This design was run with modified .lib files in place of the original ASAP7 PDK's. Gate delays, capacitances and power were changed (see the excerpt below), so these are not the results of the original ASAP7. The PDK's .lef, .gds and wire RC files are unchanged.

File: config.mk
export PLATFORM = asap7
export DESIGN_NAME = mips_cpu_wb_arbiter_flat
export DESIGN_NICKNAME = d
export VERILOG_FILES = /design/src/rtl/mips_cpu_wb_arbiter_if.sv /design/src/rtl/mips_cpu_wb_arbiter.sv /design/src/flat_wrapper.sv
export SDC_FILE = /design/constraint.sdc
export NUM_CORES = 1
export LEC_CHECK = 0
export ABC_CLOCK_PERIOD_IN_PS = 500
export BUFFER_PORTS_ARGS = -buffer_cell BUFx3_ASAP7_75t_R
export CAP_MARGIN = 10
export CORE_MARGIN = 1
export CORE_UTILIZATION = 40
export CORNER = TC
export CTS_CLUSTER_DIAMETER = 50
export DETAILED_ROUTE_END_ITERATION = 8
export GPL_TIMING_DRIVEN = 0
export HOLD_SLACK_MARGIN = 10.0
export PLACE_DENSITY = 0.75
export SLEW_MARGIN = 20
export SYNTH_ARGS = -nofsm -noshare
export SYNTH_HDL_FRONTEND = slang
export SYNTH_SLANG_ARGS = --single-unit
export TC_NLDM_LIB_FILES = /design/modified/asap7sc7p5t_AO_RVT_TT_nldm_211120.lib /design/modified/asap7sc7p5t_INVBUF_RVT_TT_nldm_220122.lib /design/modified/asap7sc7p5t_OA_RVT_TT_nldm_211120.lib /design/modified/asap7sc7p5t_SIMPLE_RVT_TT_nldm_211120.lib /design/modified/asap7sc7p5t_SEQ_RVT_TT_nldm_220123.lib
File: constraint.sdc
# times in ps, capacitances in fF
create_clock -name clk -period 500 [get_ports clk]
set_clock_uncertainty 20 [all_clocks]
set_input_delay 25 -clock clk [delete_from_list [all_inputs] [get_ports clk]]
set_output_delay 25 -clock clk [all_outputs]
set_load 0.5 [all_outputs]
File: src/rtl/mips_cpu_wb_arbiter_if.sv
`default_nettype none
// ============================================================================
// Module   : mips_cpu_wb_arbiter_if
// Purpose  : Writeback request, load-scoreboard and register-file write bundle.
// Revision : 1.0 - initial release
// ============================================================================
interface mips_cpu_wb_arbiter_if;
    logic        alu_valid;
    logic        alu_ready;
    logic [4:0]  alu_addr;
    logic [31:0] alu_data;
    logic        mem_valid;
    logic        mem_ready;
    logic [4:0]  mem_addr;
    logic [31:0] mem_data;
    logic        load_issue;
    logic [4:0]  load_addr;
    logic [4:0]  chk_addr_a;
    logic [4:0]  chk_addr_b;
    logic        hazard;
    logic        rf_write;
    logic [4:0]  rf_wrAddr;
    logic [31:0] rf_wrData;
    logic        sb_err;

    modport slave (
        input  alu_valid, alu_addr, alu_data,
        input  mem_valid, mem_addr, mem_data,
        input  load_issue, load_addr, chk_addr_a, chk_addr_b,
        output alu_ready, mem_ready, hazard,
        output rf_write, rf_wrAddr, rf_wrData, sb_err
    );

    modport master (
        output alu_valid, alu_addr, alu_data,
        output mem_valid, mem_addr, mem_data,
        output load_issue, load_addr, chk_addr_a, chk_addr_b,
        input  alu_ready, mem_ready, hazard,
        input  rf_write, rf_wrAddr, rf_wrData, sb_err
    );
endinterface
`default_nettype wire

File: src/rtl/mips_cpu_wb_arbiter.sv
`default_nettype none
// ============================================================================
// Module   : mips_cpu_wb_arbiter
// Purpose  : Arbitrates ALU vs load-return writeback onto the single register
//            file write port and tracks per-register pending loads.
// Revision : 1.0 - initial release
// ============================================================================
module mips_cpu_wb_arbiter #(
    parameter int MAX_WAIT = 4
) (
    input  wire logic               clk,
    input  wire logic               reset,
    mips_cpu_wb_arbiter_if.slave    bus
);

    localparam logic [3:0] c_max_wait = 4'(MAX_WAIT);

    logic        w_alu_gnt;
    logic        w_mem_gnt;
    logic [3:0]  r_wait_cnt;
    logic [3:0]  w_wait_nxt;

    logic        r_rf_write;
    logic [4:0]  r_rf_wraddr;
    logic [31:0] r_rf_wrdata;
    logic        w_rf_write_nxt;
    logic [4:0]  w_rf_wraddr_nxt;
    logic [31:0] w_rf_wrdata_nxt;

    logic [31:0] r_pending;
    logic [31:0] w_set;
    logic [31:0] w_clr;
    logic [31:0] w_pending_nxt;
    logic        r_sb_err;
    logic        w_sb_err_nxt;

    // Loads win ties so the pipeline drains, unless the ALU has starved long enough.
    always_comb begin
        w_alu_gnt = 1'b0;
        w_mem_gnt = 1'b0;
        if (!reset) begin
            if (bus.alu_valid && bus.mem_valid) begin
                if (r_wait_cnt == c_max_wait) begin
                    w_alu_gnt = 1'b1;
                end else begin
                    w_mem_gnt = 1'b1;
                end
            end else if (bus.alu_valid) begin
                w_alu_gnt = 1'b1;
            end else if (bus.mem_valid) begin
                w_mem_gnt = 1'b1;
            end
        end
    end

    assign bus.alu_ready = w_alu_gnt;
    assign bus.mem_ready = w_mem_gnt;

    always_comb begin
        w_wait_nxt = r_wait_cnt;
        if (!bus.alu_valid || w_alu_gnt) begin
            w_wait_nxt = 4'd0;
        end else if (r_wait_cnt < c_max_wait) begin
            w_wait_nxt = r_wait_cnt + 4'd1;
        end
    end

    always_ff @(posedge clk) begin
        if (reset) begin
            r_wait_cnt <= 4'd0;
        end else begin
            r_wait_cnt <= w_wait_nxt;
        end
    end

    // A write to r0 is still accepted and captured, but never enabled.
    always_comb begin
        w_rf_write_nxt  = 1'b0;
        w_rf_wraddr_nxt = r_rf_wraddr;
        w_rf_wrdata_nxt = r_rf_wrdata;
        if (w_alu_gnt) begin
            w_rf_write_nxt  = |bus.alu_addr;
            w_rf_wraddr_nxt = bus.alu_addr;
            w_rf_wrdata_nxt = bus.alu_data;
        end else if (w_mem_gnt) begin
            w_rf_write_nxt  = |bus.mem_addr;
            w_rf_wraddr_nxt = bus.mem_addr;
            w_rf_wrdata_nxt = bus.mem_data;
        end
    end

    always_ff @(posedge clk) begin
        if (reset) begin
            r_rf_write  <= 1'b0;
            r_rf_wraddr <= 5'd0;
            r_rf_wrdata <= 32'd0;
        end else begin
            r_rf_write  <= w_rf_write_nxt;
            r_rf_wraddr <= w_rf_wraddr_nxt;
            r_rf_wrdata <= w_rf_wrdata_nxt;
        end
    end

    assign bus.rf_write  = r_rf_write;
    assign bus.rf_wrAddr = r_rf_wraddr;
    assign bus.rf_wrData = r_rf_wrdata;

    // Set beats clear on the same register; bit 0 is masked so r0 never stalls.
    always_comb begin
        w_set         = (bus.load_issue && (bus.load_addr != 5'd0))
                        ? (32'd1 << bus.load_addr) : 32'd0;
        w_clr         = w_mem_gnt ? (32'd1 << bus.mem_addr) : 32'd0;
        w_pending_nxt = ((r_pending & ~w_clr) | w_set) & ~32'd1;
        w_sb_err_nxt  = r_sb_err | (|(w_set & r_pending & ~w_clr));
    end

    always_ff @(posedge clk) begin
        if (reset) begin
            r_pending <= 32'd0;
            r_sb_err  <= 1'b0;
        end else begin
            r_pending <= w_pending_nxt;
            r_sb_err  <= w_sb_err_nxt;
        end
    end

    assign bus.hazard = r_pending[bus.chk_addr_a] | r_pending[bus.chk_addr_b];
    assign bus.sb_err = r_sb_err;

endmodule
`default_nettype wire

File: src/flat_wrapper.sv
// flat-port wrapper written by rule: the top's interface ports become plain ports
module mips_cpu_wb_arbiter_flat 
#(
    parameter int MAX_WAIT = 4
)
  (clk, reset, bus_alu_valid, bus_alu_addr, bus_alu_data, bus_mem_valid, bus_mem_addr, bus_mem_data, bus_load_issue, bus_load_addr, bus_chk_addr_a, bus_chk_addr_b, bus_alu_ready, bus_mem_ready, bus_hazard, bus_rf_write, bus_rf_wrAddr, bus_rf_wrData, bus_sb_err);
  mips_cpu_wb_arbiter_if bus_i ();
  input  wire logic clk;
  input  wire logic reset;
  input wire logic [$bits(bus_i.alu_valid)-1:0] bus_alu_valid;
  input wire logic [$bits(bus_i.alu_addr)-1:0] bus_alu_addr;
  input wire logic [$bits(bus_i.alu_data)-1:0] bus_alu_data;
  input wire logic [$bits(bus_i.mem_valid)-1:0] bus_mem_valid;
  input wire logic [$bits(bus_i.mem_addr)-1:0] bus_mem_addr;
  input wire logic [$bits(bus_i.mem_data)-1:0] bus_mem_data;
  input wire logic [$bits(bus_i.load_issue)-1:0] bus_load_issue;
  input wire logic [$bits(bus_i.load_addr)-1:0] bus_load_addr;
  input wire logic [$bits(bus_i.chk_addr_a)-1:0] bus_chk_addr_a;
  input wire logic [$bits(bus_i.chk_addr_b)-1:0] bus_chk_addr_b;
  output wire logic [$bits(bus_i.alu_ready)-1:0] bus_alu_ready;
  output wire logic [$bits(bus_i.mem_ready)-1:0] bus_mem_ready;
  output wire logic [$bits(bus_i.hazard)-1:0] bus_hazard;
  output wire logic [$bits(bus_i.rf_write)-1:0] bus_rf_write;
  output wire logic [$bits(bus_i.rf_wrAddr)-1:0] bus_rf_wrAddr;
  output wire logic [$bits(bus_i.rf_wrData)-1:0] bus_rf_wrData;
  output wire logic [$bits(bus_i.sb_err)-1:0] bus_sb_err;
  assign bus_i.alu_valid = bus_alu_valid;
  assign bus_i.alu_addr = bus_alu_addr;
  assign bus_i.alu_data = bus_alu_data;
  assign bus_i.mem_valid = bus_mem_valid;
  assign bus_i.mem_addr = bus_mem_addr;
  assign bus_i.mem_data = bus_mem_data;
  assign bus_i.load_issue = bus_load_issue;
  assign bus_i.load_addr = bus_load_addr;
  assign bus_i.chk_addr_a = bus_chk_addr_a;
  assign bus_i.chk_addr_b = bus_chk_addr_b;
  assign bus_alu_ready = bus_i.alu_ready;
  assign bus_mem_ready = bus_i.mem_ready;
  assign bus_hazard = bus_i.hazard;
  assign bus_rf_write = bus_i.rf_write;
  assign bus_rf_wrAddr = bus_i.rf_wrAddr;
  assign bus_rf_wrData = bus_i.rf_wrData;
  assign bus_sb_err = bus_i.sb_err;
  mips_cpu_wb_arbiter #(.MAX_WAIT(MAX_WAIT)) u_core (.clk(clk), .reset(reset), .bus(bus_i));
endmodule
File: asap7_excerpts/config.mk
# From asap7/config.mk (excerpt)
# The design's config.mk overrides what is set with ?=.
export DONT_USE_CELLS          = *x1p*_ASAP7* *xp*_ASAP7*
export DONT_USE_CELLS          += SDF* ICG*
export IO_PLACER_H             ?= M4
export IO_PLACER_V             ?= M5
export PLACE_DENSITY ?= 0.60
export MIN_ROUTING_LAYER       ?= M2
export MIN_CLK_ROUTING_LAYER   ?= M4
export MAX_ROUTING_LAYER       ?= M7
File: asap7_excerpts/tech.lef
# From asap7/lef/asap7_tech_1x_201209.lef (excerpt)
LAYER M2
  TYPE ROUTING ;
  DIRECTION HORIZONTAL ;
  WIDTH 0.018 ;
  PITCH 0.045 0.036 ;
END M2
LAYER M3
  TYPE ROUTING ;
  DIRECTION VERTICAL ;
  PITCH 0.036 ;
  WIDTH 0.018 ;
END M3
LAYER M4
  TYPE ROUTING ;
  DIRECTION HORIZONTAL ;
  PITCH 0.048 ;
  WIDTH 0.024 ;
END M4
LAYER M5
  TYPE ROUTING ;
  DIRECTION VERTICAL ;
  PITCH 0.048 ;
  WIDTH 0.024 ;
END M5
LAYER M6
  TYPE ROUTING ;
  DIRECTION HORIZONTAL ;
  PITCH 0.064 ;
  WIDTH 0.032 ;
END M6
LAYER M7
  TYPE ROUTING ;
  DIRECTION VERTICAL ;
  PITCH 0.064 ;
  WIDTH 0.032 ;
  TYPE ROUTING ;
  DIRECTION VERTICAL ;
END M7
# From asap7/lef/asap7sc7p5t_28_R_1x_220121a.lef (excerpt)
SITE asap7sc7p5t
  CLASS CORE ;
  SIZE 0.054 BY 0.270 ;
END asap7sc7p5t
File: asap7_excerpts/setRC.tcl
# From asap7/setRC.tcl (excerpt)
# kohm/um and fF/um, for estimates until the routed wires are extracted.
set_layer_rc -layer M2 -resistance 4.62311E-02 -capacitance 1.84542E-01
set_layer_rc -layer M3 -resistance 3.63251E-02 -capacitance 1.53955E-01
set_layer_rc -layer M4 -resistance 2.03083E-02 -capacitance 1.89434E-01
set_layer_rc -layer M5 -resistance 1.93005E-02 -capacitance 1.71593E-01
set_layer_rc -layer M6 -resistance 1.18619E-02 -capacitance 1.76146E-01
set_layer_rc -layer M7 -resistance 1.25311E-02 -capacitance 1.47030E-01
set_wire_rc -signal -resistance 3.23151E-02 -capacitance 1.73323E-01
set_wire_rc -clock -resistance 5.13971E-02 -capacitance 1.44549E-01
File: asap7_excerpts/modified/cells.lib
/* Modified .lib (not the original ASAP7 values) */
/* An excerpt, not the whole library; the values are the modified ones that the flow read. Cells:
   for some kinds of gate, the type with the most total area after synthesis of run 1. Some cells of
   the worst setup path after synthesis of run 1 are included. Delay tables are given for some arcs
   of that path, cut to the rows and columns near its slews and loads. Further tables are examples,
   with their first few index points only. Units and nominal conditions, the same in each file, are
   given once. Other cells, attributes and tables are omitted. */
/* /design/modified/asap7sc7p5t_AO_RVT_TT_nldm_211120.lib (modified) */
library (asap7sc7p5t_AO_RVT_TT_nldm_211120) {
  delay_model : table_lookup;
  capacitive_load_unit (1,ff);
  leakage_power_unit : "1pW";
  time_unit : "1ps";
  voltage_unit : "1V";
  nom_voltage : 0.7;
  lu_table_template (delay_template_7x7_x1) {
    variable_1 : input_net_transition;
    variable_2 : total_output_net_capacitance;
  }
  cell (AO21x1_ASAP7_75t_R) {
    area : 0.08748;
    leakage_power () {
      value : 99.4931;
    }
    pin (Y) {
      direction : output;
      function : "(A1 * A2) + (B)";
      max_capacitance : 46.08;
    }
    pin (A1) {
      direction : input;
      capacitance : 0.617188;
    }
    pin (A2) {
      direction : input;
      capacitance : 0.632722;
    }
    pin (B) {
      direction : input;
      capacitance : 0.633518;
    }
  }
  cell (AOI211x1_ASAP7_75t_R) {
    area : 0.17496;
    pin (Y) {
      direction : output;
      function : "(!A1 * !B * !C) + (!A2 * !B * !C)";
      max_capacitance : 46.08;
      timing () {
        related_pin : "A1";
        timing_sense : negative_unate;
        timing_type : combinational;
        cell_fall (delay_template_7x7_x1) {
          index_1 ("20, 40");
          index_2 ("0.72, 1.44, 2.88");
          values ( \
            "26.7408, 33.1893, 45.8002", \
            "32.8811, 39.9252, 53.0784" \
          );
        }
      }
    }
    pin (A1) {
      direction : input;
      capacitance : 0.911701;
    }
    pin (A2) {
      direction : input;
      capacitance : 1.00461;
    }
    pin (B) {
      direction : input;
      capacitance : 0.977546;
    }
    pin (C) {
      direction : input;
      capacitance : 1.07025;
    }
  }
}
/* /design/modified/asap7sc7p5t_INVBUF_RVT_TT_nldm_220122.lib (modified) */
library (asap7sc7p5t_INVBUF_RVT_TT_nldm_211120) {
  lu_table_template (delay_template_7x7_x1) {
    variable_1 : input_net_transition;
    variable_2 : total_output_net_capacitance;
  }
  cell (BUFx2_ASAP7_75t_R) {
    area : 0.0729;
    leakage_power () {
      value : 70.9415;
    }
    pin (Y) {
      direction : output;
      function : "A";
      max_capacitance : 92.16;
    }
    pin (A) {
      direction : input;
      capacitance : 0.769362;
    }
  }
  cell (BUFx6f_ASAP7_75t_R) {
    area : 0.1458;
    pin (Y) {
      direction : output;
      function : "A";
      max_capacitance : 184.32;
      timing () {
        related_pin : "A";
        timing_sense : positive_unate;
        timing_type : combinational;
        cell_rise (delay_template_7x7_x1) {
          index_1 ("20, 40, 80");
          index_2 ("5.76, 11.52, 23.04");
          values ( \
            "33.6409, 40.0871, 52.1552", \
            "41.3299, 47.8469, 59.9752", \
            "51.8382, 58.4686, 70.6127" \
          );
        }
      }
    }
    pin (A) {
      direction : input;
      capacitance : 1.73213;
    }
  }
  cell (INVx1_ASAP7_75t_R) {
    area : 0.04374;
    leakage_power () {
      value : 25.5794;
    }
    pin (Y) {
      direction : output;
      function : "!A";
      max_capacitance : 46.08;
    }
    pin (A) {
      direction : input;
      capacitance : 0.681921;
    }
  }
  cell (INVx2_ASAP7_75t_R) {
    area : 0.05832;
    pin (Y) {
      direction : output;
      function : "!A";
      max_capacitance : 92.16;
      timing () {
        related_pin : "A";
        timing_sense : negative_unate;
        timing_type : combinational;
        cell_rise (delay_template_7x7_x1) {
          index_1 ("20, 40, 80");
          index_2 ("1.44, 2.88, 5.76");
          values ( \
            "13.617, 18.2276, 25.56", \
            "18.2887, 24.7027, 34.2078", \
            "24.6306, 33.5084, 46.8634" \
          );
        }
      }
    }
    pin (A) {
      direction : input;
      capacitance : 1.31209;
    }
  }
}
/* /design/modified/asap7sc7p5t_OA_RVT_TT_nldm_211120.lib (modified) */
library (asap7sc7p5t_OA_RVT_TT_nldm_211120) {
  lu_table_template (delay_template_7x7_x1) {
    variable_1 : input_net_transition;
    variable_2 : total_output_net_capacitance;
  }
  power_lut_template (power_template_7x7_x1) {
    variable_1 : input_transition_time;
    variable_2 : total_output_net_capacitance;
  }
  cell (OA211x2_ASAP7_75t_R) {
    area : 0.11664;
    leakage_power () {
      value : 136.264;
    }
    pin (Y) {
      direction : output;
      function : "(A1 * B * C) + (A2 * B * C)";
      max_capacitance : 92.16;
      internal_power () {
        related_pin : "C";
        when : "(!A1 * A2 * B)";
        rise_power (power_template_7x7_x1) {
          index_1 ("5, 10, 20");
          index_2 ("1.44, 2.88");
          values ( \
            "0.169679, 0.175253", \
            "0.167902, 0.173601", \
            "0.166636, 0.171898" \
          );
        }
      }
    }
    pin (A1) {
      direction : input;
      capacitance : 0.68821;
    }
    pin (A2) {
      direction : input;
      capacitance : 0.72884;
    }
    pin (B) {
      direction : input;
      capacitance : 0.555275;
    }
    pin (C) {
      direction : input;
      capacitance : 0.57028;
    }
  }
  cell (OA31x2_ASAP7_75t_R) {
    area : 0.2187;
    pin (Y) {
      direction : output;
      function : "(A1 * B1) + (A2 * B1) + (A3 * B1)";
      max_capacitance : 92.16;
      timing () {
        related_pin : "A3";
        timing_sense : positive_unate;
        timing_type : combinational;
        cell_fall (delay_template_7x7_x1) {
          index_1 ("10, 20, 40, 80");
          index_2 ("1.44, 2.88, 5.76");
          values ( \
            "26.9194, 30.7514, 37.0344", \
            "29.9924, 33.8064, 40.0933", \
            "35.546, 39.4721, 45.816", \
            "43.0014, 46.9497, 53.4951" \
          );
        }
      }
    }
    pin (A1) {
      direction : input;
      capacitance : 1.24328;
    }
    pin (A2) {
      direction : input;
      capacitance : 1.24971;
    }
    pin (A3) {
      direction : input;
      capacitance : 1.49973;
    }
    pin (B1) {
      direction : input;
      capacitance : 0.707538;
    }
  }
}
/* /design/modified/asap7sc7p5t_SIMPLE_RVT_TT_nldm_211120.lib (modified) */
library (asap7sc7p5t_SIMPLE_RVT_TT_nldm_211120) {
  lu_table_template (delay_template_7x7_x1) {
    variable_1 : input_net_transition;
    variable_2 : total_output_net_capacitance;
  }
  power_lut_template (power_template_7x7_x1) {
    variable_1 : input_transition_time;
    variable_2 : total_output_net_capacitance;
  }
  cell (AND2x2_ASAP7_75t_R) {
    area : 0.08748;
    leakage_power () {
      value : 94.3652;
    }
    pin (Y) {
      direction : output;
      function : "(A * B)";
      max_capacitance : 92.16;
    }
    pin (A) {
      direction : input;
      capacitance : 0.483326;
    }
    pin (B) {
      direction : input;
      capacitance : 0.526322;
    }
  }
  cell (AND5x2_ASAP7_75t_R) {
    area : 0.2916;
    pin (Y) {
      direction : output;
      function : "(A * B * C * D * E)";
      max_capacitance : 368.64;
      timing () {
        related_pin : "E";
        timing_sense : positive_unate;
        timing_type : combinational;
        cell_rise (delay_template_7x7_x1) {
          index_1 ("10, 20, 40");
          index_2 ("5.76, 11.52");
          values ( \
            "56.407, 70.9754", \
            "58.5068, 73.0762", \
            "61.8633, 76.4239" \
          );
        }
      }
    }
    pin (A) {
      direction : input;
      capacitance : 0.997415;
    }
    pin (B) {
      direction : input;
      capacitance : 0.948971;
    }
    pin (C) {
      direction : input;
      capacitance : 0.977818;
    }
    pin (D) {
      direction : input;
      capacitance : 0.947618;
    }
    pin (E) {
      direction : input;
      capacitance : 0.934934;
    }
  }
  cell (NAND2x1_ASAP7_75t_R) {
    area : 0.08748;
    leakage_power () {
      value : 70.2513;
    }
    pin (Y) {
      direction : output;
      function : "(!A) + (!B)";
      max_capacitance : 46.08;
      timing () {
        related_pin : "A";
        timing_sense : negative_unate;
        timing_type : combinational;
        cell_rise (delay_template_7x7_x1) {
          index_1 ("5, 10");
          index_2 ("0.72, 1.44, 2.88");
          values ( \
            "9.33939, 12.0072, 17.2105", \
            "10.8833, 13.6386, 18.8246" \
          );
        }
      }
      internal_power () {
        related_pin : "B";
        rise_power (power_template_7x7_x1) {
          index_1 ("5, 10");
          index_2 ("0.72, 1.44");
          values ( \
            "0.197773, 0.20564", \
            "0.189992, 0.196156" \
          );
        }
      }
    }
    pin (A) {
      direction : input;
      capacitance : 1.02979;
    }
    pin (B) {
      direction : input;
      capacitance : 1.02994;
    }
  }
  cell (NOR2x1_ASAP7_75t_R) {
    area : 0.08748;
    leakage_power () {
      value : 42.6727;
    }
    pin (Y) {
      direction : output;
      function : "(!A * !B)";
      max_capacitance : 46.08;
      timing () {
        related_pin : "A";
        timing_sense : negative_unate;
        timing_type : combinational;
        cell_rise (delay_template_7x7_x1) {
          index_1 ("5, 10, 20");
          index_2 ("0.72, 1.44, 2.88");
          values ( \
            "13.5794, 17.6844, 25.7713", \
            "15.7793, 19.9168, 28.0457", \
            "19.2723, 23.8761, 32.0487" \
          );
        }
      }
    }
    pin (A) {
      direction : input;
      capacitance : 1.05143;
    }
    pin (B) {
      direction : input;
      capacitance : 1.06804;
    }
  }
  cell (OR3x1_ASAP7_75t_R) {
    area : 0.08748;
    leakage_power () {
      value : 108.665;
    }
    pin (Y) {
      direction : output;
      function : "(A) + (B) + (C)";
      max_capacitance : 46.08;
    }
    pin (A) {
      direction : input;
      capacitance : 0.627;
    }
    pin (B) {
      direction : input;
      capacitance : 0.586246;
    }
    pin (C) {
      direction : input;
      capacitance : 0.586549;
    }
  }
  cell (OR5x1_ASAP7_75t_R) {
    area : 0.11664;
    pin (Y) {
      direction : output;
      function : "(A) + (B) + (C) + (D) + (E)";
      max_capacitance : 46.08;
      timing () {
        related_pin : "B";
        timing_sense : positive_unate;
        timing_type : combinational;
        cell_rise (delay_template_7x7_x1) {
          index_1 ("20, 40");
          index_2 ("0.72, 1.44, 2.88");
          values ( \
            "34.4599, 39.353, 48.4364", \
            "42.8717, 47.8368, 57.0095" \
          );
        }
      }
    }
    pin (A) {
      direction : input;
      capacitance : 0.547661;
    }
    pin (B) {
      direction : input;
      capacitance : 0.497847;
    }
    pin (C) {
      direction : input;
      capacitance : 0.496086;
    }
    pin (D) {
      direction : input;
      capacitance : 0.496754;
    }
    pin (E) {
      direction : input;
      capacitance : 0.536301;
    }
  }
  cell (XNOR2x2_ASAP7_75t_R) {
    area : 0.16038;
    leakage_power () {
      value : 156.114;
    }
    pin (Y) {
      direction : output;
      function : "(A * B) + (!A * !B)";
      max_capacitance : 92.16;
      timing () {
        related_pin : "A";
        timing_sense : positive_unate;
        timing_type : combinational;
        when : "B";
        cell_rise (delay_template_7x7_x1) {
          index_1 ("5, 10, 20");
          index_2 ("1.44, 2.88, 5.76");
          values ( \
            "29.9411, 34.9941, 43.6717", \
            "31.5197, 36.5721, 45.2514", \
            "34.5936, 39.6292, 48.2762" \
          );
        }
      }
    }
    pin (A) {
      direction : input;
      capacitance : 1.41035;
    }
    pin (B) {
      direction : input;
      capacitance : 1.3635;
    }
  }
}
/* /design/modified/asap7sc7p5t_SEQ_RVT_TT_nldm_220123.lib (modified) */
library (asap7sc7p5t_SEQ_RVT_TT_nldm_220123) {
  lu_table_template (delay_template_7x7) {
    variable_1 : input_net_transition;
    variable_2 : total_output_net_capacitance;
  }
  power_lut_template (passive_power_template_7x1) {
    variable_1 : input_transition_time;
  }
  cell (DFFHQNx1_ASAP7_75t_R) {
    area : 0.2916;
    leakage_power () {
      value : 183.79;
    }
    pin (QN) {
      direction : output;
      function : "IQN";
      max_capacitance : 46.08;
      timing () {
        related_pin : "CLK";
        timing_sense : non_unate;
        timing_type : rising_edge;
        cell_fall (delay_template_7x7) {
          index_1 ("5, 10");
          index_2 ("2.88, 5.76");
          values ( \
            "92.5435, 112.053", \
            "95.2725, 114.782" \
          );
        }
      }
    }
    pin (CLK) {
      direction : input;
      capacitance : 0.612409;
      internal_power () {
        when : "(!D * !QN)";
        fall_power (passive_power_template_7x1) {
          index_1 ("5, 10");
          values ( \
            "0.745988, 0.741527" \
          );
        }
      }
    }
    pin (D) {
      direction : input;
      capacitance : 0.72088;
    }
    ff (IQN,IQNN) {
      clocked_on : "CLK";
      next_state : "!D";
    }
  }
}
Results with the modified .lib:
# Word-level counts from Yosys, hierarchy flattened
# Cells that the tools add are included.
# Widths: inputs -> output; s select.
# classes
eq_ne	1
n_reduce_logical	10
muxes	21
add_sub_neg	1
order_cmp	3
n_bitwise	7
n_shift	2
# ops
op	n
$mux 32	4
$and 32x32->32	3
$shl 1x5->32 const A	2
$not 32->32	1
$or 32x32->32	1
$reduce_or 32->1	1
$mux 1	13
$lt 5x6->1 const B	2
$bmux 1 s5	2
$mux 5	2
$reduce_or 5->1	2
$reduce_bool 5->1	1
$add 4x1->4 const B	1
$eq 4x3->1 const B	1
$lt 4x3->1 const B	1
$logic_and 1x1->1	2
$or 1x1->1	2
$reduce_bool 2->1	1
$reduce_or 2->1	1
$logic_not 1->1	1
$logic_or 1x1->1	1
# totals
inputBits	94
output_inout_bits	42
regBits	75
word_cells	52

# Logic depth before layout (Yosys ltp)
# Gate-level depths: netlist of run 1.
# depth
word_depth	9
mapped_depth	10
depth_no_buf	8

# Least setup slack after synthesis of run 1
# OpenSTA, ideal clock, no wires.
# synth_timing
path_type	reg-to-reg
start	reg u_core.r_wait_cnt[3]
end	reg u_core.r_sb_err, in the netlist u_core.bus.sb_err
t_required_ps	469.5
setup_slack_ps	-9.4
synth_period_minus_slack_ps	509.4
setup_time_ps	10.5
path_buffers	2
path_stages_with_launch	10
t_arrival_ps	478.9
cell_sequence	DFFHQNx1 INVx2 OR5x1 BUFx3 AND5x2 BUFx6f AOI211x1 OR4x1 OR4x1 OA31x2
# synth_via
elab_chain_cells	9
# synth_rtl
element	line	rtl
start: declaration	mips_cpu_wb_arbiter.sv:20	logic [3:0] r_wait_cnt;
start signal: assignment	mips_cpu_wb_arbiter.sv:72	r_wait_cnt <= w_wait_nxt;
$eq 4x3->1	mips_cpu_wb_arbiter.sv:43	if (r_wait_cnt == c_max_wait) begin
$mux 1	mips_cpu_wb_arbiter.sv:43	
$mux 1	mips_cpu_wb_arbiter.sv:42	if (bus.alu_valid && bus.mem_valid) begin
$mux 1	mips_cpu_wb_arbiter.sv:41	if (!reset) begin
$mux 32	mips_cpu_wb_arbiter.sv:112	w_clr = w_mem_gnt ? (32'd1 << bus.mem_addr) : 32'd0;
$not 32->32	mips_cpu_wb_arbiter.sv:114	w_sb_err_nxt = r_sb_err | (|(w_set & r_pending & ~w_clr));
$and 32x32->32	mips_cpu_wb_arbiter.sv:114	
$reduce_or 32->1	mips_cpu_wb_arbiter.sv:114	
$or 1x1->1	mips_cpu_wb_arbiter.sv:114	
end signal: assignment	mips_cpu_wb_arbiter.sv:123	r_sb_err <= w_sb_err_nxt;
end: declaration	mips_cpu_wb_arbiter.sv:34	logic r_sb_err;
# Every way passes these cells.
# A chain may end at the register's enable or synchronous reset.

# Worst setup path in the final report of run 1
# layout_timing
start	reg u_core.r_pending[7]
end	out bus_hazard
# layout_via
elab_chain_cells	3
word_cells_on_any_way	5
classes_between	4 x mux; 1 x bitwise
# layout_rtl
element	line	rtl
start: declaration	mips_cpu_wb_arbiter.sv:30	logic [31:0] r_pending;
start signal: assignment	mips_cpu_wb_arbiter.sv:122	r_pending <= w_pending_nxt;
$bmux 1 s5	mips_cpu_wb_arbiter.sv:127	assign bus.hazard = r_pending[bus.chk_addr_a] | r_pending[bus.chk_addr_b];
$mux 1 (implied by the code)	mips_cpu_wb_arbiter.sv:127	
$or 1x1->1 *	mips_cpu_wb_arbiter.sv:127	
end: declaration	flat_wrapper.sv:22	output wire logic [$bits(bus_i.hazard)-1:0] bus_hazard;
# Every way passes the cells marked *; elsewhere a longest branch is shown, timed or not. The select of a mux whose other input is x is not followed.

# Use of the excerpt's cells after synthesis of run 1
# synth_cells_by_type
lib_cell	n	area_um2
DFFHQNx1	74	21.578
OA211x2	68	7.932
NAND2x1	74	6.474
AO21x1	65	5.686
AND2x2	42	3.674
INVx1	82	3.587
OR3x1	31	2.712
BUFx2	37	2.697
AOI211x1	11	1.925
OR5x1	11	1.283
NOR2x1	8	0.700
OA31x2	2	0.437
INVx2	6	0.350
AND5x2	1	0.292
XNOR2x2	1	0.160
BUFx6f	1	0.146
other types (17)	106	11.664
total	620	71.296

# Slew, load and delay along the worst setup path after synthesis of run 1
# OpenSTA, ideal clock, no wires.
# synth_launch
path_type	reg-to-reg
launch_clock_arrival_ps	0.0
# synth_arcs
lib_cell	arc	edge_in_out	input_transition_ps	load_cap_fF	cell_delay_ps
DFFHQNx1	CLK to QN	rise to fall	0.0	3.44	93.6
INVx2	A to Y	fall to rise	60.5	2.37	26.5
OR5x1	B to Y	rise to rise	30.5	0.91	40.2
BUFx3	A to Y	rise to rise	20.6	5.42	40.5
AND5x2	E to Y	rise to rise	30.6	2.63	52.4
BUFx6f	A to Y	rise to rise	24.5	6.76	36.5
AOI211x1	A1 to Y	rise to fall	22.1	0.58	26.1
OR4x1	C to Y	fall to fall	41.7	0.60	65.0
OR4x1	D to Y	fall to fall	20.8	1.50	67.4
OA31x2	A3 to Y	fall to fall	30.0	0.72	30.8
# synth_path_end
t_arrival_ps	478.9
t_required_ps	469.5
setup_slack_ps	-9.4

Results with the modified .lib:
==> results.md, run 1 <==
- Status: finished with violations
- Failing checks: negative setup slack
- Routed WL per cell: 2.18 µm
- GRT overflow: 0
- Max cap viols: 0
- Max Root-Sink Buffers: 2
- Endpoints failing setup: 2
- Kind of critical path: reg -> out
- Worst Setup End Kind: primary output
- Commonest non-fill, non-tap cells in the layout: BUFx2 (249), BUFx3 (143), INVx1 (84), NAND2x1 (74), DFFHQNx1 (74)
- Syn nets: 714
- Hpwl dp: 1430 µm
- CTS buffer count: 9
- Die ar.: 236 µm²
- Global-route M4 utilization: 5.11%
- R2R depth: 8
- Fillers: 805
- Commonest non-fill, non-tap cell in the layout: BUFx2
- Dominant synthesized flop cell: DFFHQNx1
- Pin count of the biggest net entering global routing: 20
- Tot Pwr: 0.000521 W
- I/O pin total: 136
- Die width: 15.4 µm
- Worst Setup Start Kind: flop
- Start point of the critical path: u_core.r_pending[7]
- Root Driver: BUFx4
- Post-Syn Area per Cell: 0.115 µm²
- Routability cong.: 0.602
- Unique masters post-synth: 33
- Fin crit share: 109%
- PwrDens: 5020 nW/µm²
- Area delta synth->final: 45.8%
- R2R Path Start: u_core.r_wait_cnt[1]
- YS warnings: 1
- M3 Track Usage GR: 23.1%
- Drt pass-1 iters: 4
- Starting Density: 40.6%
- Least-Margin Pin Slew: 109 ps
- Final nets: 1079
- Global-route wire length before repair: 3340 µm
- Max VDD drop: 0.00168 V
- M2 GRT Util: 23.3%
- HP Class: in -> reg
- H-tree levels: 3
- Worst-path clk slew: 41 ps
- Post-route antenna net violation count: 0
- CP Max Fanout: 4
- Fmax: 1830 MHz
- Worst Path Required: 455 ps
- CP endpoint: bus_hazard
- Cells after Synth: 620
- Setup WS post-layout: -46.4 ps
- Slew Limit Headroom: 65.9%
- Fin. Hold Viols: 0
- Layout cell share with drive strength beyond 1: 55.7%
- Sequential area share after synthesis: 30.3%
- Final Hold Slack: 16.4 ps
- Min Clock Period, post-route: 546 ps
- GRT Max-Usage Layer: M2
- Pleak: 66.1 nW
- Avg Vias per Cell: 6.96
- Synthesized area: 71.3 µm²
- Via count: 7573
- Starting DRT DRC Count: 199
- CTS sink cnt: 74
- Die Y: 15.4 µm
- Diode count: 0
- Synth Register Bits: 74
- FF-to-FF setup slack: -25 ps
- WP data arrival: 501 ps
- # DRC: 0
- Port Buffers: 134
- Reg-to-Reg End: u_core.bus.sb_err
- Setup repair after global routing missed its margin: yes
- Vias in the first global route: 6872
- TritonCTS clock tree: built
- FFs w/ async S/R, synth: 0%
- Slew Limit Fails: 0
- Row cnt: 49
- Post-Route WL: 2380 µm
- All-layer global routing usage: 11.2%
- Core area: 176 µm²
- Worst skew pair latency: 112 ps
-- repair_timing --
item,4_1_cts,5_1_grt
setup endpoints to repair,13,6
hold buffers,175,41
resized for setup,1,4
setup buffers,5,1
pin swaps,1,3
hold endpoints to repair,72,35
-- how the worst min path moves through the flow --
| stage | cells past startpoint | from | end | slack (ps) |
|---|---|---|---|---|
| after floorplan | 2 | bus_alu_valid | u_core.r_wait_cnt[0] | 26 |
| after global placement | 3 | bus_alu_valid | u_core.r_wait_cnt[0] | 61 |
| after detailed placement | 3 | bus_alu_valid | u_core.r_wait_cnt[2] | 62 |
| after CTS | 4 | bus_alu_addr[3] | u_core.bus.rf_wrAddr[3] | -33 |
| after global routing | 5 | bus_mem_addr[3] | u_core.r_pending[15] | 13 |
| final | 5 | bus_load_addr[4] | u_core.r_pending[10] | 16 |
-- worst max-delay path: stages (launching register included) --
cell,delay [ps]
DFFHQNx1,128
NAND2x1,14
OA211x2,43
OR3x1,45
OA211x2,41
OR3x1,44
AO22x1,42
BUFx3,31
-- sequential cells by signal, summed over array words and instances (netlist names) --
register,flops
u_core.r_wait_cnt,4
u_core.bus.sb_err,1
u_core.bus.rf_wrData,32
u_core.r_pending,31
u_core.bus.rf_write,1
u_core.bus.rf_wrAddr,5
-- layer usage --
layer	share of wire [%]	wire, µm
M4	14	332
M6	0	0
M5	4.2	100
M3	50	1190
M7	0	0
M2	32	756
-- cell usage after synthesis, types with 8 or more instances --
cell type,instances,area (µm²)
AND2x2,42,3.67
OA211x2,68,7.93
BUFx2,37,2.70
NOR2x1,8,0.700
OR3x1,31,2.71
OR4x1,16,1.63
INVx1,82,3.59
NAND2x1,74,6.47
AOI21x1,29,3.38
AOI211x1,11,1.92
AO21x1,65,5.69
AND3x1,22,1.92
OR5x1,11,1.28
DFFHQNx1,74,21.6
-- kinds of logic after synthesis --
kind of cell / Yosys count / synth area share (%)
buffers and inverters: 129 / 9.92
AOI/OAI and AO/OA: 194 / 30.7
xor gates and xnor gates: 1 / 0.225
DFF: 74 / 30.3
and+or+nand+nor: 222 / 28.9
-- through the flow --
| step | cells | cell area (µm²) | TNS [ps] | setup WS, ps | utilization (%) |
|---|---|---|---|---|---|
| global route | 1088 | 104 | -103 | -61.5 | 59.2 |
| global placement | 852 | 86.1 | -178 | -32.5 | 49.0 |
| floorplan | 620 | 71.6 | -3.52 | -3.52 | - |
| CTS | 1047 | 101 | -68.8 | -44.3 | 57.4 |
| finish | 1088 | 104 | -71.6 | -46.4 | 59.2 |
| detailed placement | 852 | 86.1 | -180 | -33.0 | 49.0 |
-- area by class of cell --
| type | count | area, µm² | area share, % |
|---|---|---|---|
| Clock inverter | 4 | 0.219 | 0.210 |
| Multi-Input combinational cell | 417 | 42.8 | 41.2 |
| Clock buffer | 12 | 1.47 | 1.42 |
| Inverter | 88 | 3.95 | 3.80 |
| Tap cell | 98 | 2.86 | 2.75 |
| Sequential cell | 74 | 21.6 | 20.8 |
| Buffer | 39 | 3.08 | 2.96 |
| Timing Repair Buffer | 356 | 28.0 | 26.9 |
-- report_power, final --
group,total [W],switching (W),internal (W)
clock network,0.000132,0.0000760,0.0000565
registers,0.000246,0.00000734,0.000238
logic,0.000143,0.0000658,0.0000773
total,0.000521,0.000149,0.000372
(Power assumes the default switching activity.)
==> run 2, diff against run 1 <==
- CTS_BUF_LIST: default -> BUFx4_ASAP7_75t_R
- GPL_TIMING_DRIVEN: 0 -> default
Results with the modified .lib:
==> results.md, run 2 (synthesis results as in run 1) <==
- Status: finished with violations
- Failing checks: negative setup slack
- Reg area: 21.6 µm² (unchanged)
- Fmax: 1850 MHz (+1.2%)
- Global-route wire length before repair: 3320 µm (-0.48%)
- Via count: 7613 (+0.53%)
- Commonest non-fill, non-tap cells in the layout: BUFx2 (211), BUFx3 (172), INVx1 (80), NAND2x1 (74), DFFHQNx1 (74)
- Post-DP Area: 85.8 µm² (-0.42%)
- Worst Path Required: 455 ps (about the same)
- Post-Route WL: 2460 µm (+3.6%)
- Fillers: 760 (-5.6%)
- Die ar.: 236 µm² (unchanged)
- Slew Limit Fails: 0 (unchanged)
- Tot Pwr: 0.000517 W (-0.78%)
- Root Driver: BUFx4
- Least-Margin Pin Slew: 217 ps (+108 ps)
- # DRC: 0 (unchanged)
- Slew Limit Headroom: 32.1% (-34 points)
- Hpwl dp: 1350 µm (-5.4%)
- Vias in the first global route: 6817 (-0.80%)
- Footprint of the multi-input gates: 42.8 µm² (about the same)
- Placed Cells: 842 (-1.2%)
- Starting DRT DRC Count: 187 (-6.0%)
- Worst-path clk slew: 47 ps (+6 ps)
- Endpoints failing setup: 3 (+1)
- Worst Setup End Kind: primary output
- Routed WL per cell: 2.28 µm (+4.2%)
- CTS buffer count: 9 (unchanged)
- Kind of critical path: reg -> out
- Final nets: 1072 (-0.65%)
- H-tree levels: 3 (unchanged)
- Post-route cell area: 104 µm² (about the same)
- Worst skew pair latency: 112 ps (about the same)
- Core area: 176 µm² (unchanged)
- Final Hold Slack: 15.5 ps (-0.871 ps)
- WP data arrival: 495 ps (-6 ps)
- Layout cell share with drive strength beyond 1: 55.8% (+0.19 points)
- GRT overflow: 0 (unchanged)
- Fin. Hold Viols: 0 (unchanged)
- Pleak: 67.2 nW (+1.7%)
- Worst Setup Start Kind: flop
- Avg Vias per Cell: 7.04 (+1.2%)
- Die Y: 15.4 µm (unchanged)
- Worst path max stage delay: 118 ps (-10 ps)
- Setup repair after global routing missed its margin: yes
- Diode count: 0 (unchanged)
- I/O pin total: 136 (unchanged)
- Area delta synth->final: 45.8% (about the same)
- TritonCTS clock tree: built
- Max Root-Sink Buffers: 2 (unchanged)
- Commonest non-fill, non-tap cell in the layout: BUFx2
- Max VDD drop: 0.00191 V (+13%)
- Drt pass-1 iters: 4 (unchanged)
- CP Max Fanout: 3 (-1)
- Starting Density: 40.6% (unchanged)
- Row cnt: 49 (unchanged)
- CP Cell Sequence: NAND2x1 -> OA211x2 -> OR3x1 -> OA211x2 -> OR3x1 -> AO22x1 -> BUFx3
- All-layer global routing usage: 11.2% (+0.037 points)
- Pin count of the biggest net entering global routing: 51 (+160%)
- Final std cells w/o fill: 1081 (-0.64%)
- Max cap viols: 0 (unchanged)
- Routability cong.: 0.612 (+1.7%)
- CP max-delay cell: DFFHQNx1
- PwrDens: 4980 nW/µm² (-0.77%)
- Post-route antenna net violation count: 0 (unchanged)
- Port Buffers: 135 (+0.75%)
- HP Class: in -> reg
- Fin crit share: 108% (-1.3 points)
- CTS sink cnt: 74 (unchanged)
- Setup WS post-layout: -40.1 ps (+6.27 ps)
- Max reg flops: 32 (unchanged)
- Min Clock Period, post-route: 540 ps (-6.27 ps)
- Die width: 15.4 µm (unchanged)
run 2: final timing paths:
check,slack [ps],start,to,cells after the start
max reg2reg,-3,u_core.r_wait_cnt[3],u_core.bus.sb_err,7
min reg2reg,91,u_core.bus.rf_wrData[5],u_core.bus.rf_wrData[5],2
max,-40,u_core.r_pending[7],bus_hazard,7
min,16,bus_mem_data[29],u_core.bus.rf_wrData[29],5
run 2: worst max-delay path, delay by kind of cell (launching register included):
kind	cells	cell delay (ps)
compound gates	3	128
buf+inv	1	31
flops	1	118
simple gates	3	105
run 2: report_power, final:
part | internal [W] | switching, W
logic | 0.0000769 | 0.0000658
clock network | 0.0000419 | 0.0000870
registers | 0.000238 | 0.00000734
total | 0.000357 | 0.000160
run 2: metal layers:
layer	global-route usage, %	part of all wire (%)	vias up	routed length (µm)
M6	0	0	0	0
M7	0	0	-	0
M5	3.40	5.6	0	137
M2	22.9	31	3924	768
M1	-	-	2878	-
M4	4.75	13	133	308
M3	23.3	51	678	1250
run 2: cell type report:
class                           count  area share (%)
Clock buffer                        9           0.884
Clock inverter                      7           0.617
Inverter                           88            3.81
Multi-Input combinational cell    417            41.2
Sequential cell                    74            20.8
Tap cell                           98            2.75
Timing Repair Buffer              388            30.0
run 2: what timing repair did:
action / in CTS / in global routing
gates resized for setup: 2 / 4
setup buffers: 9 / 2
hold buffers: 174 / 37
pin swaps: 12 / 4
setup endpoints to repair: 3 / 15
gates cloned: 1 / 0
hold endpoints to repair: 74 / 31
run 2: per-stage QoR:
stage | util [%] | setup slack [ps] | TNS (ps)
after floorplan | - | -3.52 | -3.52
after global placement | 48.8 | 0.267 | 0
after detailed placement | 48.8 | -3.76 | -3.76
after CTS | 57.4 | -41.6 | -45.7
after global routing | 59.2 | -57.5 | -129
final | 59.2 | -40.1 | -57.8
==> run 3, diff against run 2 <==
- ABC_AREA: default -> 1
- CTS_BUF_LIST: BUFx4_ASAP7_75t_R -> BUFx4_ASAP7_75t_R BUFx8_ASAP7_75t_R
- PLACE_DENSITY: 0.75 -> 0.74
Results with the modified .lib:
==> results.md, run 3 <==
- Status: finished clean
- Fin crit share: 97.4% (-11 points)
- All-layer global routing usage: 9.96% (-1.2 points)
- Least-Margin Pin Slew: 206 ps (-11.5 ps)
- FFs w/ async S/R, synth: 0% (unchanged)
- Via count: 8074 (+6.1%)
- Die width: 16.8 µm (+9.4%)
- Min Clock Period, post-route: 487 ps (-53.1 ps)
- Footprint of the multi-input gates: 52.4 µm² (+22%)
- Fillers: 988 (+30%)
- CP delay by family, top: flip-flops
- Worst Path Buf+Inv: 1 (unchanged)
- R2R Path Start: u_core.r_wait_cnt[1]
- I/O pin total: 136 (unchanged)
- Tot Pwr: 0.000547 W (+5.8%)
- CP endpoint: bus_hazard
- Hpwl dp: 1490 µm (+10%)
- Top cell by count, worst path: NAND2x1
- Post-Syn Area per Cell: 0.105 µm² (-8.8%)
- Worst-path clk slew: 51 ps (+4 ps)
- Synthesized area: 87.6 µm² (+23%)
- Reg area: 21.6 µm² (unchanged)
- Synth top area share: 24.6% (-5.6 points)
- Synth Register Bits: 74 (unchanged)
- Routed wl M4: 194 µm (-37%)
- Worst Setup End Kind: primary output
- Diode count: 0 (unchanged)
- Dominant synthesized flop cell: DFFHQNx1
- YS warnings: 1 (unchanged)
- # DRC: 0 (unchanged)
- GRT overflow: 0 (unchanged)
- FF-to-FF setup slack: 21 ps (+24 ps)
- Worst path max stage delay: 123 ps (+5 ps)
- Post-Route WL: 2360 µm (-4.3%)
- Max cap viols: 0 (unchanged)
- Fin. Hold Viols: 0 (unchanged)
- Routed WL per cell: 1.83 µm (-20%)
- Fmax: 2050 MHz (+11%)
- Pin count of the biggest net entering global routing: 39 (-24%)
- Finished Core Util: 55.0% (-4.1 points)
- Worst Path Required: 455 ps (about the same)
- Commonest non-fill, non-tap cell in the layout: BUFx2
- Worst skew pair latency: 117 ps (+4 ps)
- Starting Density: 40.8% (+0.19 points)
- CP max-delay cell: DFFHQNx1
- Die ar.: 282 µm² (+20%)
- Pleak: 70.7 nW (+5.2%)
- Max Root-Sink Buffers: 2 (unchanged)
- Dominant cells by area after synthesis: DFFHQNx1 (25%), AO21x1 (17%), NAND3x1 (12%)
- Kind of critical path: reg -> out
- Avg Vias per Cell: 6.27 (-11%)
- Global-route wire length before repair: 3660 µm (+10%)
- HP Class: in -> reg
- Wire length on M2: 797 µm (+3.8%)
- Synth area leader: DFFHQNx1
- Unique masters post-synth: 31 (-6.1%)
- M3 routed WL: 1210 µm (-3.1%)
- Routability cong.: 0.541 (-12%)
- CTS sink cnt: 74 (unchanged)
- Post-route antenna net violation count: 0 (unchanged)
- Drt pass-1 iters: 6 (+2)
- Port Buffers: 135 (unchanged)
- Max reg flops: 32 (unchanged)
- Count leader, synth: INVx1
- H-tree levels: 3 (unchanged)
- Setup repair after global routing missed its margin: yes
- TritonCTS clock tree: built
- Final nets: 1268 (+18%)
- Worst Setup Start Kind: flop
- Start point of the critical path: u_core.r_pending[14]
- CP Max Fanout: 3 (unchanged)
- Row cnt: 54 (+10%)
- Syn nets: 929 (+30%)
- Reg-to-Reg End: u_core.bus.rf_wrData[19]
- Cells after Synth: 835 (+35%)
- Core area: 215 µm² (+22%)
- Final Hold Slack: 10.6 ps (-4.96 ps)
- Top sig layer: M5
- Max VDD drop: 0.00193 V (+1.2%)
- CP Cell Sequence: NOR2x1 -> AO21x1 -> NAND2x1 -> AO21x1 -> NAND2x1 -> NAND2x1 -> NAND3x1 -> NAND2x1 -> NAND2x1 -> BUFx3
- PwrDens: 4630 nW/µm² (-7.0%)
- Vias in the first global route: 7790 (+14%)
- Root Driver: BUFx4
- Sequential area share after synthesis: 24.6% (-5.6 points)
- Critical path depth: 10 (+3)
- Layout cell share with drive strength beyond 1: 39.8% (-16 points)
- Die Y: 16.8 µm (+9.4%)
- Area delta synth->final: 35.0%
- WP data arrival: 442 ps (-53 ps)
- R2R depth: 8 (+1)
- Synth top cells by count: INVx1 (182), AO21x1 (171), NAND2x1 (111), DFFHQNx1 (74), NAND3x1 (65)
- Slew Limit Headroom: 35.7% (+3.6 points)
- CTS buffer count: 9 (unchanged)
- Slew Limit Fails: 0 (unchanged)
- Starting DRT DRC Count: 161 (-14%)
- Endpoints failing setup: 0 (-3)
- Commonest non-fill, non-tap cells in the layout: BUFx2 (222), INVx1 (181), AO21x1 (171), BUFx3 (150), NAND2x1 (111)
-- run 3: cell families (layout without fill, tap and decap cells) --
kind of cell / Yosys count / in the layout / share of synthesized area, %
AOI/OAI and AO/OA: 242 / 242 / 26.3
buffers and inverters: 246 / 590 / 15.6
DFF: 74 / 74 / 24.6
and+or+nand+nor: 273 / 273 / 33.5
-- run 3: per-stage QoR --
step	TNS (ps)	setup WS [ps]	instance area, µm²	std cells
floorplan	0	89.0	87.6	835
global placement	0	17.6	98.7	1038
detailed placement	0	12.4	98.7	1038
CTS	0	0.519	117	1269
global route	-4.94	-4.94	118	1287
finish	0	12.9	118	1287
-- run 3: repair_timing --
action                                 in CTS  in global routing
pin swaps                                   0                  3
setup endpoints to repair                   2                  5
hold buffers                              212                 10
endpoints found under the hold margin      74                  8
gates resized for setup                     1                  1
setup buffers                               3                  8
-- run 3: report_power, final --
part | internal, W | total [W] | switching, W
registers | 0.000240 | 0.000246 | 0.00000597
clock network | 0.0000466 | 0.000141 | 0.0000943
logic | 0.0000777 | 0.000161 | 0.0000829
-- run 3: tightest hold or removal path: cells and delay by family --
kind	cells	cell delay (ps)
buf+inv	5	117
compound gates	2	40
-- run 3: layout make-up --
class,instances,area share (%)
Tap cell,108,2.66
Multi-Input combinational cell,515,44.3
Inverter,200,7.76
Clock inverter,7,1.22
Timing Repair Buffer,374,25.0
Sequential cell,74,18.3
Clock buffer,9,0.777
-- run 3: worst min path at each step --
stage,slack (ps),cells past startpoint,start,endpoint
after floorplan,21,2,reset,u_core.r_pending[1]
after global placement,61,4,bus_alu_data[23],u_core.bus.rf_wrData[23]
after detailed placement,62,4,bus_alu_data[18],u_core.bus.rf_wrData[18]
after CTS,-22,6,bus_mem_data[3],u_core.bus.rf_wrData[3]
after global routing,10,7,bus_alu_data[12],u_core.bus.rf_wrData[12]
final,11,7,bus_alu_data[25],u_core.bus.rf_wrData[25]
-- run 3: metal layers --
metal	vias to the layer above	track usage [%]
M5	0	3.59
M2	4113	19.7
M4	151	2.89
M1	3322	-
M7	-	0
M6	0	0
M3	488	22.0
